[src/rtl/hazard_stall_controller.sv]
// Decode-stage sequencing controller: 3-slot writer scoreboard (EX/MEM/WB), multiply busy FSM, branch flush.
// Define FORWARDING_EN for bypass selects with load-use-only stalls; otherwise any in-flight writer stalls.
module hazard_stall_controller #(
  parameter int MUL_LATENCY = 4
) (
  input  logic       Clock,
  input  logic       Reset,
  input  logic       ID_Valid,
  input  logic [4:0] ID_Rs,
  input  logic [4:0] ID_Rt,
  input  logic       ID_UsesRs,
  input  logic       ID_UsesRt,
  input  logic       ID_RegWrite,
  input  logic [4:0] ID_Rd,
  input  logic       ID_MemRead,
  input  logic       ID_IsMul,
  input  logic       BranchTaken,
  output logic       PCWrite,
  output logic       IFID_Write,
  output logic       IFID_Flush,
  output logic       IDEX_Bubble,
  output logic [1:0] ForwardA,
  output logic [1:0] ForwardB,
  output logic       Busy
);

  typedef struct packed {
    logic       valid;
    logic [4:0] rd;
    logic       load;
  } slot_t;

  typedef enum logic {
    RUN      = 1'b0,
    MUL_BUSY = 1'b1
  } state_t;

  localparam int              CNT_W     = (MUL_LATENCY > 1) ? $clog2(MUL_LATENCY) : 1;
  localparam logic [CNT_W-1:0] CNT_LOAD = CNT_W'(MUL_LATENCY - 1);
  localparam bit              MUL_MULTI = (MUL_LATENCY > 1);

  state_t           state, state_nxt;
  logic [CNT_W-1:0] cnt, cnt_nxt;
  slot_t            ex_q, mem_q, wb_q;
  slot_t            ex_nxt, mem_nxt, wb_nxt;
  logic             busy_st;
  logic             dep_ex, dep_mem, dep_wb;
  logic             haz, issue, mul_start;
  logic [1:0]       fwd_a, fwd_b;
  logic             unused_load;

  function automatic logic match(input slot_t s, input logic [4:0] r);
    return s.valid && (s.rd == r) && (r != 5'd0);
  endfunction

  function automatic logic depends(input slot_t s, input logic uses_rs, input logic uses_rt,
                                   input logic [4:0] rs, input logic [4:0] rt);
    return (uses_rs && match(s, rs)) || (uses_rt && match(s, rt));
  endfunction

  assign busy_st = (state == MUL_BUSY);

  assign dep_ex  = ID_Valid && depends(ex_q,  ID_UsesRs, ID_UsesRt, ID_Rs, ID_Rt);
  assign dep_mem = ID_Valid && depends(mem_q, ID_UsesRs, ID_UsesRt, ID_Rs, ID_Rt);
  assign dep_wb  = ID_Valid && depends(wb_q,  ID_UsesRs, ID_UsesRt, ID_Rs, ID_Rt);

`ifdef FORWARDING_EN
  // Youngest producer wins so the bypass always sees the most recent value.
  function automatic logic [1:0] pick(input slot_t ex, input slot_t mem, input slot_t wb,
                                      input logic [4:0] r);
    if (match(ex, r))       return 2'b01;
    else if (match(mem, r)) return 2'b10;
    else if (match(wb, r))  return 2'b11;
    else                    return 2'b00;
  endfunction

  assign haz   = dep_ex && ex_q.load;
  assign fwd_a = pick(ex_q, mem_q, wb_q, ID_Rs);
  assign fwd_b = pick(ex_q, mem_q, wb_q, ID_Rt);
`else
  assign haz   = dep_ex || dep_mem || dep_wb;
  assign fwd_a = 2'b00;
  assign fwd_b = 2'b00;
`endif

  // WB load flag is carried for slot uniformity but nothing downstream consumes it.
  assign unused_load = wb_q.load;

  assign issue     = (state == RUN) && !haz && !BranchTaken && ID_Valid;
  assign mul_start = issue && ID_IsMul && MUL_MULTI;

  always_comb begin
    state_nxt = state;
    cnt_nxt   = cnt;
    case (state)
      RUN: begin
        if (mul_start) begin
          state_nxt = MUL_BUSY;
          cnt_nxt   = CNT_LOAD;
        end
      end
      MUL_BUSY: begin
        cnt_nxt = cnt - CNT_W'(1);
        if (cnt == CNT_W'(1)) state_nxt = RUN;
      end
      default: begin
        state_nxt = RUN;
        cnt_nxt   = '0;
      end
    endcase
  end

  // While the multiply occupies EX, the EX slot holds its writer and MEM receives a bubble.
  always_comb begin
    wb_nxt  = mem_q;
    mem_nxt = busy_st ? slot_t'('0) : ex_q;
    if (busy_st) ex_nxt = ex_q;
    else         ex_nxt = {issue && ID_RegWrite && (ID_Rd != 5'd0), ID_Rd, ID_MemRead};
  end

  always_ff @(posedge Clock or posedge Reset) begin
    if (Reset) begin
      state <= RUN;
      cnt   <= '0;
      ex_q  <= '0;
      mem_q <= '0;
      wb_q  <= '0;
    end else begin
      state <= state_nxt;
      cnt   <= cnt_nxt;
      ex_q  <= ex_nxt;
      mem_q <= mem_nxt;
      wb_q  <= wb_nxt;
    end
  end

  // Output priority: reset, then branch flush, then multiply/hazard stall, then normal flow.
  always_comb begin
    PCWrite     = 1'b1;
    IFID_Write  = 1'b1;
    IFID_Flush  = 1'b0;
    IDEX_Bubble = 1'b0;
    ForwardA    = fwd_a;
    ForwardB    = fwd_b;
    if (Reset) begin
      PCWrite     = 1'b0;
      IFID_Write  = 1'b0;
      IDEX_Bubble = 1'b1;
      ForwardA    = 2'b00;
      ForwardB    = 2'b00;
    end else if (BranchTaken) begin
      IFID_Flush  = 1'b1;
      IDEX_Bubble = 1'b1;
    end else if (busy_st || haz) begin
      PCWrite     = 1'b0;
      IFID_Write  = 1'b0;
      IDEX_Bubble = 1'b1;
    end
  end

  assign Busy = busy_st;

endmodule

[config.mk]
export PLATFORM = ihp-sg13g2
export DESIGN_NAME = hazard_stall_controller
export DESIGN_NICKNAME = d
export VERILOG_FILES = /design/src/rtl/hazard_stall_controller.sv
export SDC_FILE = /design/constraint.sdc
export NUM_CORES = 1
export LEC_CHECK = 0
export ABC_AREA = 1
export CORE_MARGIN = 24
export CORE_UTILIZATION = 60
export CTS_CLUSTER_DIAMETER = 30
export DETAILED_ROUTE_END_ITERATION = 6
export DONT_BUFFER_PORTS = 1
export PLACE_DENSITY = 0.82
export SKIP_LAST_GASP = 1
export SLEW_MARGIN = 20
export SYNTH_ARGS = -nofsm -noshare
export SYNTH_HDL_FRONTEND = slang
export SYNTH_SLANG_ARGS = --single-unit
[constraint.sdc]
create_clock -name Clock -period 1.2 [get_ports Clock]
set_input_delay 0.12 -clock Clock [delete_from_list [all_inputs] [get_ports Clock]]
set_output_delay 0.12 -clock Clock [all_outputs]
set_load 0.01 [all_outputs]
Word-level counts from Yosys, hierarchy flattened
Index checks and enable logic that the tools add are counted.

storage, ports and cells
  flip-flop bits (word level) = 22
  bits of input ports = 24

cells by class
  equal/unequal tests = 8
  bitwise operators = 1
  muxes and demuxes = 14
  reductions and logical operators = 38
  add/subtract/negate cells = 1

operator list
  kind                                               count
  == test 5 bit                                      6
  logical AND 1 bit                                  27
  nonzero test 5 bit                                 3
  2-to-1 mux 1 bit                                   10
  2-to-1 mux 7 bit                                   1
  logical OR 1 bit                                   6
  one-hot mux 2 bit (2 select lines)                 1
  == test 2 x 1 -> 1 bit (second input constant)     1
  zero test 1 bit                                    2
  2-to-1 mux 2 bit                                   1
  != test 2 bit (second input constant)              1
  one-hot mux 1 bit (2 select lines)                 1
  subtractor 2 x 1 -> 2 bit (second input constant)  1
  inverter 1 bit                                     1

Longest topological paths before layout
Gate-level depths: netlist of run 1.

  depth after elaboration = 15
  mapped depth = 14
  depth with buffers taken out = 14

Least setup slack after synthesis of run 1
Ideal clock, no wire load.

  kind = register -> output
  from = register ex_q[3] (netlist bit)
  to = output port PCWrite
  data arrival time = 915 ps
  slack = 165 ps
  path buffers = 1
  cell stages (with the launch flop) = 13
  cells stage by stage = dfrbpq_1 > inv_1 > a21oi_1 > nand3_1 > nor2_1 > nand2_1 > nand2_1 > nand2_2 > nand3_1 > nand2_2 > nand3_1 > nand2b_1 > buf_1

on the way
  word-level cells in the longest chain between the ends = 12
  elaborated cells on any way between the ends = 16
  those cells by class = 2 x eq/ne; 3 x mux; 11 x reduce/logical

ends and longest elaborated chain
  what                               line  text
  start, declared                    44    slot_t ex_q, mem_q, wb_q;
  start signal, assigned             131   ex_q <= ex_nxt;
  == test 5 bit                      53    return s.valid && (s.rd == r) && (r != 5'd0);
  logical AND 1 bit (2 in a row)     53
  logical AND 1 bit                  58    return (uses_rs && match(s, rs)) || (uses_rt && match(s, rt));
  logical OR 1 bit (*)               58
  logical AND 1 bit (*)              63    assign dep_ex = ID_Valid && depends(ex_q, ID_UsesRs, ID_UsesRt, ID_Rs, ID_Rt);
  logical OR 1 bit (*) (2 in a row)  81    assign haz = dep_ex || dep_mem || dep_wb;
  logical OR 1 bit (*)               154   end else if (busy_st || haz) begin
  2-to-1 mux 1 bit (*) (3 in a row)  -
  end, declared                      18    output logic PCWrite,

Every way passes the cells marked *; elsewhere a longest branch is shown, timed or not.

Worst setup path in the final report of run 1
  from = register mem_q[3] (netlist bit)
  to = output port IDEX_Bubble

on the way
  word-level cells in the longest chain between the ends = 12
  elaborated cells on any way between the ends = 16
  those cells by class = 2 x eq/ne; 3 x mux; 11 x reduce/logical

ends and longest elaborated chain
  what                               line  text
  start, declared                    44
  start signal, assigned             132   mem_q <= mem_nxt;
  == test 5 bit                      53
  logical AND 1 bit (2 in a row)     53
  logical AND 1 bit                  58
  logical OR 1 bit (*)               58
  logical AND 1 bit (*)              64    assign dep_mem = ID_Valid && depends(mem_q, ID_UsesRs, ID_UsesRt, ID_Rs, ID_Rt);
  logical OR 1 bit (*) (2 in a row)  81
  logical OR 1 bit (*)               154
  2-to-1 mux 1 bit (*)               154
  2-to-1 mux 1 bit (*)               151   end else if (BranchTaken) begin
  2-to-1 mux 1 bit (*)               145   if (Reset) begin
  end, declared                      21    output logic IDEX_Bubble,

Marks and branches as above.

==> metrics, run 1 <==
measured slew at the worst slew-check pin=0.202 ns; FMAX=~760 MHz; routed vias=approximately 1.1k; Comb power frac=around 28%; reg2reg path depth=14; sequential fraction of design power=between 60% and 70%; worst-path cell chain=nand2b_1, nand3_1, nor2_1, nand2_1, nand2_1, nand2_2, nand3_1, nand2_2, nand3_1, nand2b_2; Mapped Area=roughly 2400 um2; final WL=4410 um; Clock Latency Late Sink=around 0.2 ns; Hold Path End=ex_q[4]$_DFFE_PP0N_; CP Capture Type=output pin; DRC Markers=0; Power Internal=between 0.0015 and 0.002 W; Sw Share=between 20 and 30%; area grow syn2layout=7.59%; Ys Warns=1; GRT Util Overall=5.14%; Worst setup SP type=flip-flop; most frequent cells in the layout=nand2_1 (27), nor2_1 (21), inv_1 (14), dfrbpq_2 (13), xnor2_1 (12); antenna violations before repair=0; pwr dens=988 nW/um2; fillers=roughly 180; reg2reg setup slack=-0.06 ns; final setup TNS=-0.354 ns; share of cells above drive strength 1=a little under a quarter; LEAKAGE=approximately 73 nW; CP required=~1.1 ns; Root Driver=buf_2; outcome=finished with violations; Slew Viols, Final=0; Core ar.=roughly 3500 um2; fin crit period=approximately 1.3 ns; Die Ht=roughly 110 um; Tcrit/Tclk final=110%; CTS Buffer Depth=2; row cnt=15; CP max-delay cell=dfrbpq_2; Chip Width=approximately 110 um; area of the die=around 12000 um2; multi-input logic area=around 1200 um2; vias in the first global route=about 1.0k; Worst Hold Class=input port to flip-flop; Layout Nets=206; synthesized flop and latch total=21; Final ANT Viol Nets=0; Arr. time, crit path=between 1 and 1.5 ns; WL/cell=24.1 um; port bufs=0; Clock Power Share=9.8%; Placed Instances=between 150 and 200; Pre-antenna DRT Iters=4; worst setup margin=-0.123 ns; Worst VDD drop=approximately 0.011 V; number of H-tree levels=2; clock slew at reported path FFs=~0.070 ns; Max-slew headroom=between 90 and 100%; Worst path max stage delay=0.22 ns; grt ovf=0; sequential cell area=between 1000 and 1500 um2; vias per cell=~5.9; CTS tree=done; Initial Utilization=between 60% and 70%; CTS Buf Count=5; syn avg cell area=~14 um2; cell mode on critical path=nand3_1; most common cell after layout, fill and taps aside=nand2_1; largest net degree at the start of global routing=9; reg2reg end=cnt[1]$_DFFE_PP0P_; Initial DRC Count=roughly 100; r2r startpoint=mem_q[3]$_DFF_PP0_; NetSw=slightly above 0.0007 W; hold path depth=2; Layout Cells excl Fill=between 150 and 200; Max Cap Violations=0; first-pass GRT wire length=between 6000 and 7000 um; failing checks=negative setup slack; Synth cell types=22; # Taps=0; Placer Congestion=roughly 0.53; RSZ-0062 raised after global routing=true; CP max FO=4; n_diodes=0; sequential area share after synthesis=between 40% and 50%; I/O pin count=33; Final Hold Viols=0; Min-Delay Startpoint=ID_Rd[3]; setup violators final=5; cell count after synthesis=169; HPWL after detailed placement=~3600 um; Sink Count=21; clock skew=0.0129 ns; max-fanout violation count=0; WS Path Type=flip-flop to output pin
## cells by family (layout without fill, tap and decap cells)
family,Yosys count,count (layout),share of synthesized area (%)
other,1,4,0.307
buffers and inverters,26,37,7.97
AOI/OAI and AO/OA,13,13,4.98
xor gates and xnor gates,22,22,13.5
DFF,21,21,43.4
and+or+nand+nor,86,86,29.8
## synthesized netlist by cell type
master,instances,share of area [%]
a21oi_1,10,3.8
buf_1,6,1.8
buf_4,1,0.61
dfrbpq_1,21,43
inv_1,14,3.2
inv_2,2,0.61
inv_4,2,0.92
inv_8,1,0.77
nand2_1,31,9.5
nand2_2,6,2.8
nand2b_1,7,2.7
nand3_1,10,3.8
nand4_1,2,0.92
nor2_1,23,7.0
nor2b_1,4,1.5
nor3_1,1,0.38
nor3_2,1,0.69
nor4_1,1,0.46
o21ai_1,3,1.1
tielo,1,0.31
xnor2_1,12,7.4
xor2_1,10,6.1
## repair_timing
item                       4_1_cts  5_1_grt
hold endpoints to repair         0        1
gates resized for setup         18        8
setup buffers                    3        0
setup endpoints to repair        4        6
pin swaps                       10        6
hold buffers                     0        1
## how the worst max path moves through the flow
stage,endpoint,slack [ns],start
floorplan,PCWrite,0.17,ex_q[3]$_DFFE_PP0N_
global placement,cnt[0]$_DFFE_PP0P_,0.08,ex_q[3]$_DFFE_PP0N_
detailed placement,cnt[1]$_DFFE_PP0P_,0.01,wb_q[5]$_DFF_PP0_
CTS,IDEX_Bubble,-0.09,mem_q[3]$_DFF_PP0_
global route,IDEX_Bubble,-0.24,ex_q[3]$_DFFE_PP0N_
finish,IDEX_Bubble,-0.12,mem_q[3]$_DFF_PP0_
## per-layer routing
layer   vias up  wire length, um  GRT usage [%]
Metal1      558                -              -
Metal2      485             2310           13.2
Metal3       38             1900           7.98
Metal4        0              190              0
Metal5        -                0              0
## flip-flops by register name, summed over array words and instances (netlist names)
name,cells
wb_q,6
cnt,2
mem_q,6
ex_q,6
Busy,1
## final cells by class
type                            count  share of cell area [%]
Multi-Input combinational cell    121                    46.4
Sequential cell                    21                    41.3
Clock inverter                      3                   0.641
Tie cell                            4                    1.14
Clock buffer                        5                    1.78
Inverter                           19                    5.48
Timing Repair Buffer               10                    3.28
## per-stage QoR
stage | setup slack [ns] | total power (W) | hold slack (ns) | util, % | area, um2
3_3_place_gp | 0.0833 | 0.00213 | 0.205 | 67.1 | 2380
5_1_grt | -0.242 | 0.00266 | 0.0194 | 72.0 | 2550
4_1_cts | -0.0857 | 0.00249 | 0.0117 | 70.8 | 2510
2_1_floorplan | 0.165 | 0.00204 | 0.202 | - | 2390
6_report | -0.123 | 0.00252 | 0.0316 | 72.0 | 2550
3_5_place_dp | 0.0106 | 0.00218 | 0.209 | 67.1 | 2380
## power by group through the flow
| stage | logic [W] | clock network [W] | registers (W) |
|---|---|---|---|
| after floorplan | 0.000551 | 0 | 0.00149 |
| after CTS | 0.000682 | 0.000257 | 0.00155 |
| after global routing | 0.000787 | 0.000282 | 0.00159 |
| final | 0.000702 | 0.000247 | 0.00157 |
| after detailed placement | 0.000649 | 0 | 0.00154 |
| after global placement | 0.000602 | 0 | 0.00153 |
## worst max-delay path: cells and delay by family (launching register included)
family | cells | cell delay (ns)
flops | 1 | 0.22
simple gates | 10 | 0.79
Note: power is estimated with default switching activity, not from simulation.
==> inputs of run 2 (changes only) <==
Settings changed: MAX_ROUTING_LAYER set to Metal4.
==> run 2 against run 1 <==
Against the previous run:
- the flow still finishes with violations (negative setup slack)
- wire length increased by 0.20%
- count of clock-buffer cells in the layout unchanged
- sequential power about the same
- maximum frequency increased by 0.72%
- via count increased by 0.19%
- critical path depth unchanged
- register-to-register slack about the same
- setup slack improved by 0.0095 ns
- clock skew decreased by 0.00094 ns
- final area unchanged
- die area unchanged
==> metrics, run 2 (synthesis gave the netlist of run 1 again) <==
Metal3 Wirelength=1900 um (+0.11%); Chip Width=111 um (unchanged); placed cell area=2380 um2 (unchanged); cell family with most CP delay=simple AND/OR/NAND/NOR gates; Tcrit/Tclk final=109% (-0.79 points); clock slew at reported path FFs=0.07 ns (about the same); Worst VDD drop=0.0106 V (about the same); vias per cell=5.92 (+0.19%); routed vias=1083 (+0.19%); cell mode on critical path=nand3_1; FMAX=761 MHz (+0.72%); total chip power=0.00252 W (about the same); CTS Buf Count=5 (unchanged); hold slack=0.0304 ns (-0.00115 ns); Worst setup SP type=flip-flop; RSZ-0062 raised after global routing=true; measured slew at the worst slew-check pin=0.202 ns (-0.000135 ns); Worst Hold Class=input port to flip-flop; Initial DRC Count=101 (-2.9%); setup violators final=5 (unchanged); final instance area=2550 um2 (unchanged); Pre-antenna DRT Iters=4 (unchanged); clock skew=0.0119 ns (-0.000937 ns); Crit path buffers/inverters=0 (unchanged); grt ovf=0 (unchanged); number of H-tree levels=2 (unchanged); Slew Viols, Final=0 (unchanged); first-pass GRT wire length=6850 um (+0.20%); n_diodes=0 (unchanged); port bufs=0 (unchanged); wire length on Metal2=2320 um (about the same); share of cells above drive strength 1=23.5% (unchanged); area grow syn2layout=7.59% (unchanged); I/O pin count=33 (unchanged); LEAKAGE=73.4 nW (unchanged); CP max FO=4 (unchanged); CTS Buffer Depth=2 (unchanged); outcome=finished with violations; Sink Count=21 (unchanged); fillers=177 (unchanged); Die Ht=111 um (unchanged); Largest regs=ex_q (6), mem_q (6), wb_q (6); CP required=1.08 ns (about the same); sequential cell area=1050 um2 (unchanged); final setup TNS=-0.307 ns (+0.0464 ns); CP max-delay cell=dfrbpq_2; Max Cap Violations=0 (unchanged); WS Path Type=flip-flop to output pin; multi-input logic area=1180 um2 (unchanged); area of the die=12300 um2 (unchanged); Max-slew headroom=92.0% (about the same); Placer Congestion=0.651 (+24%); largest net degree at the start of global routing=9 (unchanged); most frequent cells in the layout=nand2_1 (27), nor2_1 (21), inv_1 (14), dfrbpq_2 (13), xnor2_1 (12); Metal4 routed WL=196 um (+3.2%); pwr dens=988 nW/um2 (about the same); # Taps=0 (unchanged); vias in the first global route=1031 (+0.59%); antenna violations before repair=0 (unchanged); Layout Nets=206 (unchanged); HPWL after detailed placement=3570 um (unchanged); failing checks=negative setup slack; final WL=4410 um (+0.20%); worst setup margin=-0.114 ns (+0.00949 ns); row cnt=15 (unchanged); DRC Markers=0 (unchanged); WL/cell=24.1 um (+0.20%); Arr. time, crit path=1.19 ns (about the same); CTS tree=done; max-fanout violation count=0 (unchanged); Initial Utilization=66.9% (unchanged); Final ANT Viol Nets=0 (unchanged); Core ar.=3540 um2 (unchanged); top sig layer=Metal4; worst-path cell chain=nand2b_1, nand3_1, nor2_1, nand2_1, nand2_1, nand2_2, nand3_1, nand2_2, nand3_1, nand2b_2; Root Driver=buf_2; Final Hold Viols=0 (unchanged); GRT Util Overall=7.14% (+2.0 points); CP Capture Type=output pin; fin crit period=1.31 ns (-0.00949 ns); Clock Latency Late Sink=0.20 ns (about the same); most common cell after layout, fill and taps aside=nand2_1; Worst path max stage delay=0.22 ns (about the same)
-- run 2: cell counts in the layout (fill, tap and decap cells not counted) --
No cell type changed its count.
-- run 2: per-stage QoR --
stage	cells	worst slack (ns)	util (%)
2_1_floorplan	172	0.165	-
3_3_place_gp	171	0.0833	67.1
3_5_place_dp	171	0.0106	67.1
4_1_cts	182	-0.0857	70.8
5_1_grt	183	-0.242	72.0
6_report	183	-0.114	72.0
-- run 2: worst register-to-register path: stages, from the launching register on --
cell      delay, ns
dfrbpq_2       0.22
nand2b_1       0.10
nand3_1        0.05
nor2_1         0.04
nand2_1        0.04
nand2_1        0.08
nand2_2        0.04
nand3_1        0.10
nand2_2        0.06
buf_1          0.08
nand4_1        0.09
buf_2          0.11
nand2_2        0.05
nand2_2        0.05
nand2_2        0.03
-- run 2: path summary, 6_finish.rpt --
path                                         start                   to  slack (ns)  depth (start not counted)
worst min-delay path                      ID_Rd[3]  ex_q[4]$_DFFE_PP0N_        0.03                          2
worst min register to register  mem_q[6]$_DFF_PP0_    wb_q[6]$_DFF_PP0_        0.22                          0
worst max register to register  mem_q[3]$_DFF_PP0_   cnt[1]$_DFFE_PP0P_       -0.05                         14
worst max-delay path            mem_q[3]$_DFF_PP0_          IDEX_Bubble       -0.11                         10
min in group asynchronous                    Reset   cnt[1]$_DFFE_PP0P_        0.19                          1
max in group asynchronous                    Reset    wb_q[4]$_DFF_PP0_        0.73                          2
-- run 2: final cells by class --
type	instances	area share, %
Clock buffer	5	1.78
Clock inverter	3	0.641
Inverter	19	5.48
Multi-Input combinational cell	121	46.4
Sequential cell	21	41.3
Tie cell	4	1.14
Timing Repair Buffer	10	3.28
-- run 2: timing repair --
action	in CTS	in global routing
setup endpoints to repair	4	6
gates resized for setup	18	8
hold buffers	0	1
pin swaps	10	6
hold endpoints to repair	0	1
setup buffers	3	0
-- run 2: metal layers --
layer,up-vias,GRT usage [%]
Metal1,558,-
Metal2,487,13.2
Metal3,38,7.98
Metal4,0,0
Metal5,-,-
-- run 2: report_power, final --
part / switching (W) / total [W] / internal [W]
Sequential: 0.000183 / 0.00157 / 0.00138
Clock: 0.000154 / 0.000245 / 0.0000909
Combinational: 0.000372 / 0.000704 / 0.000332
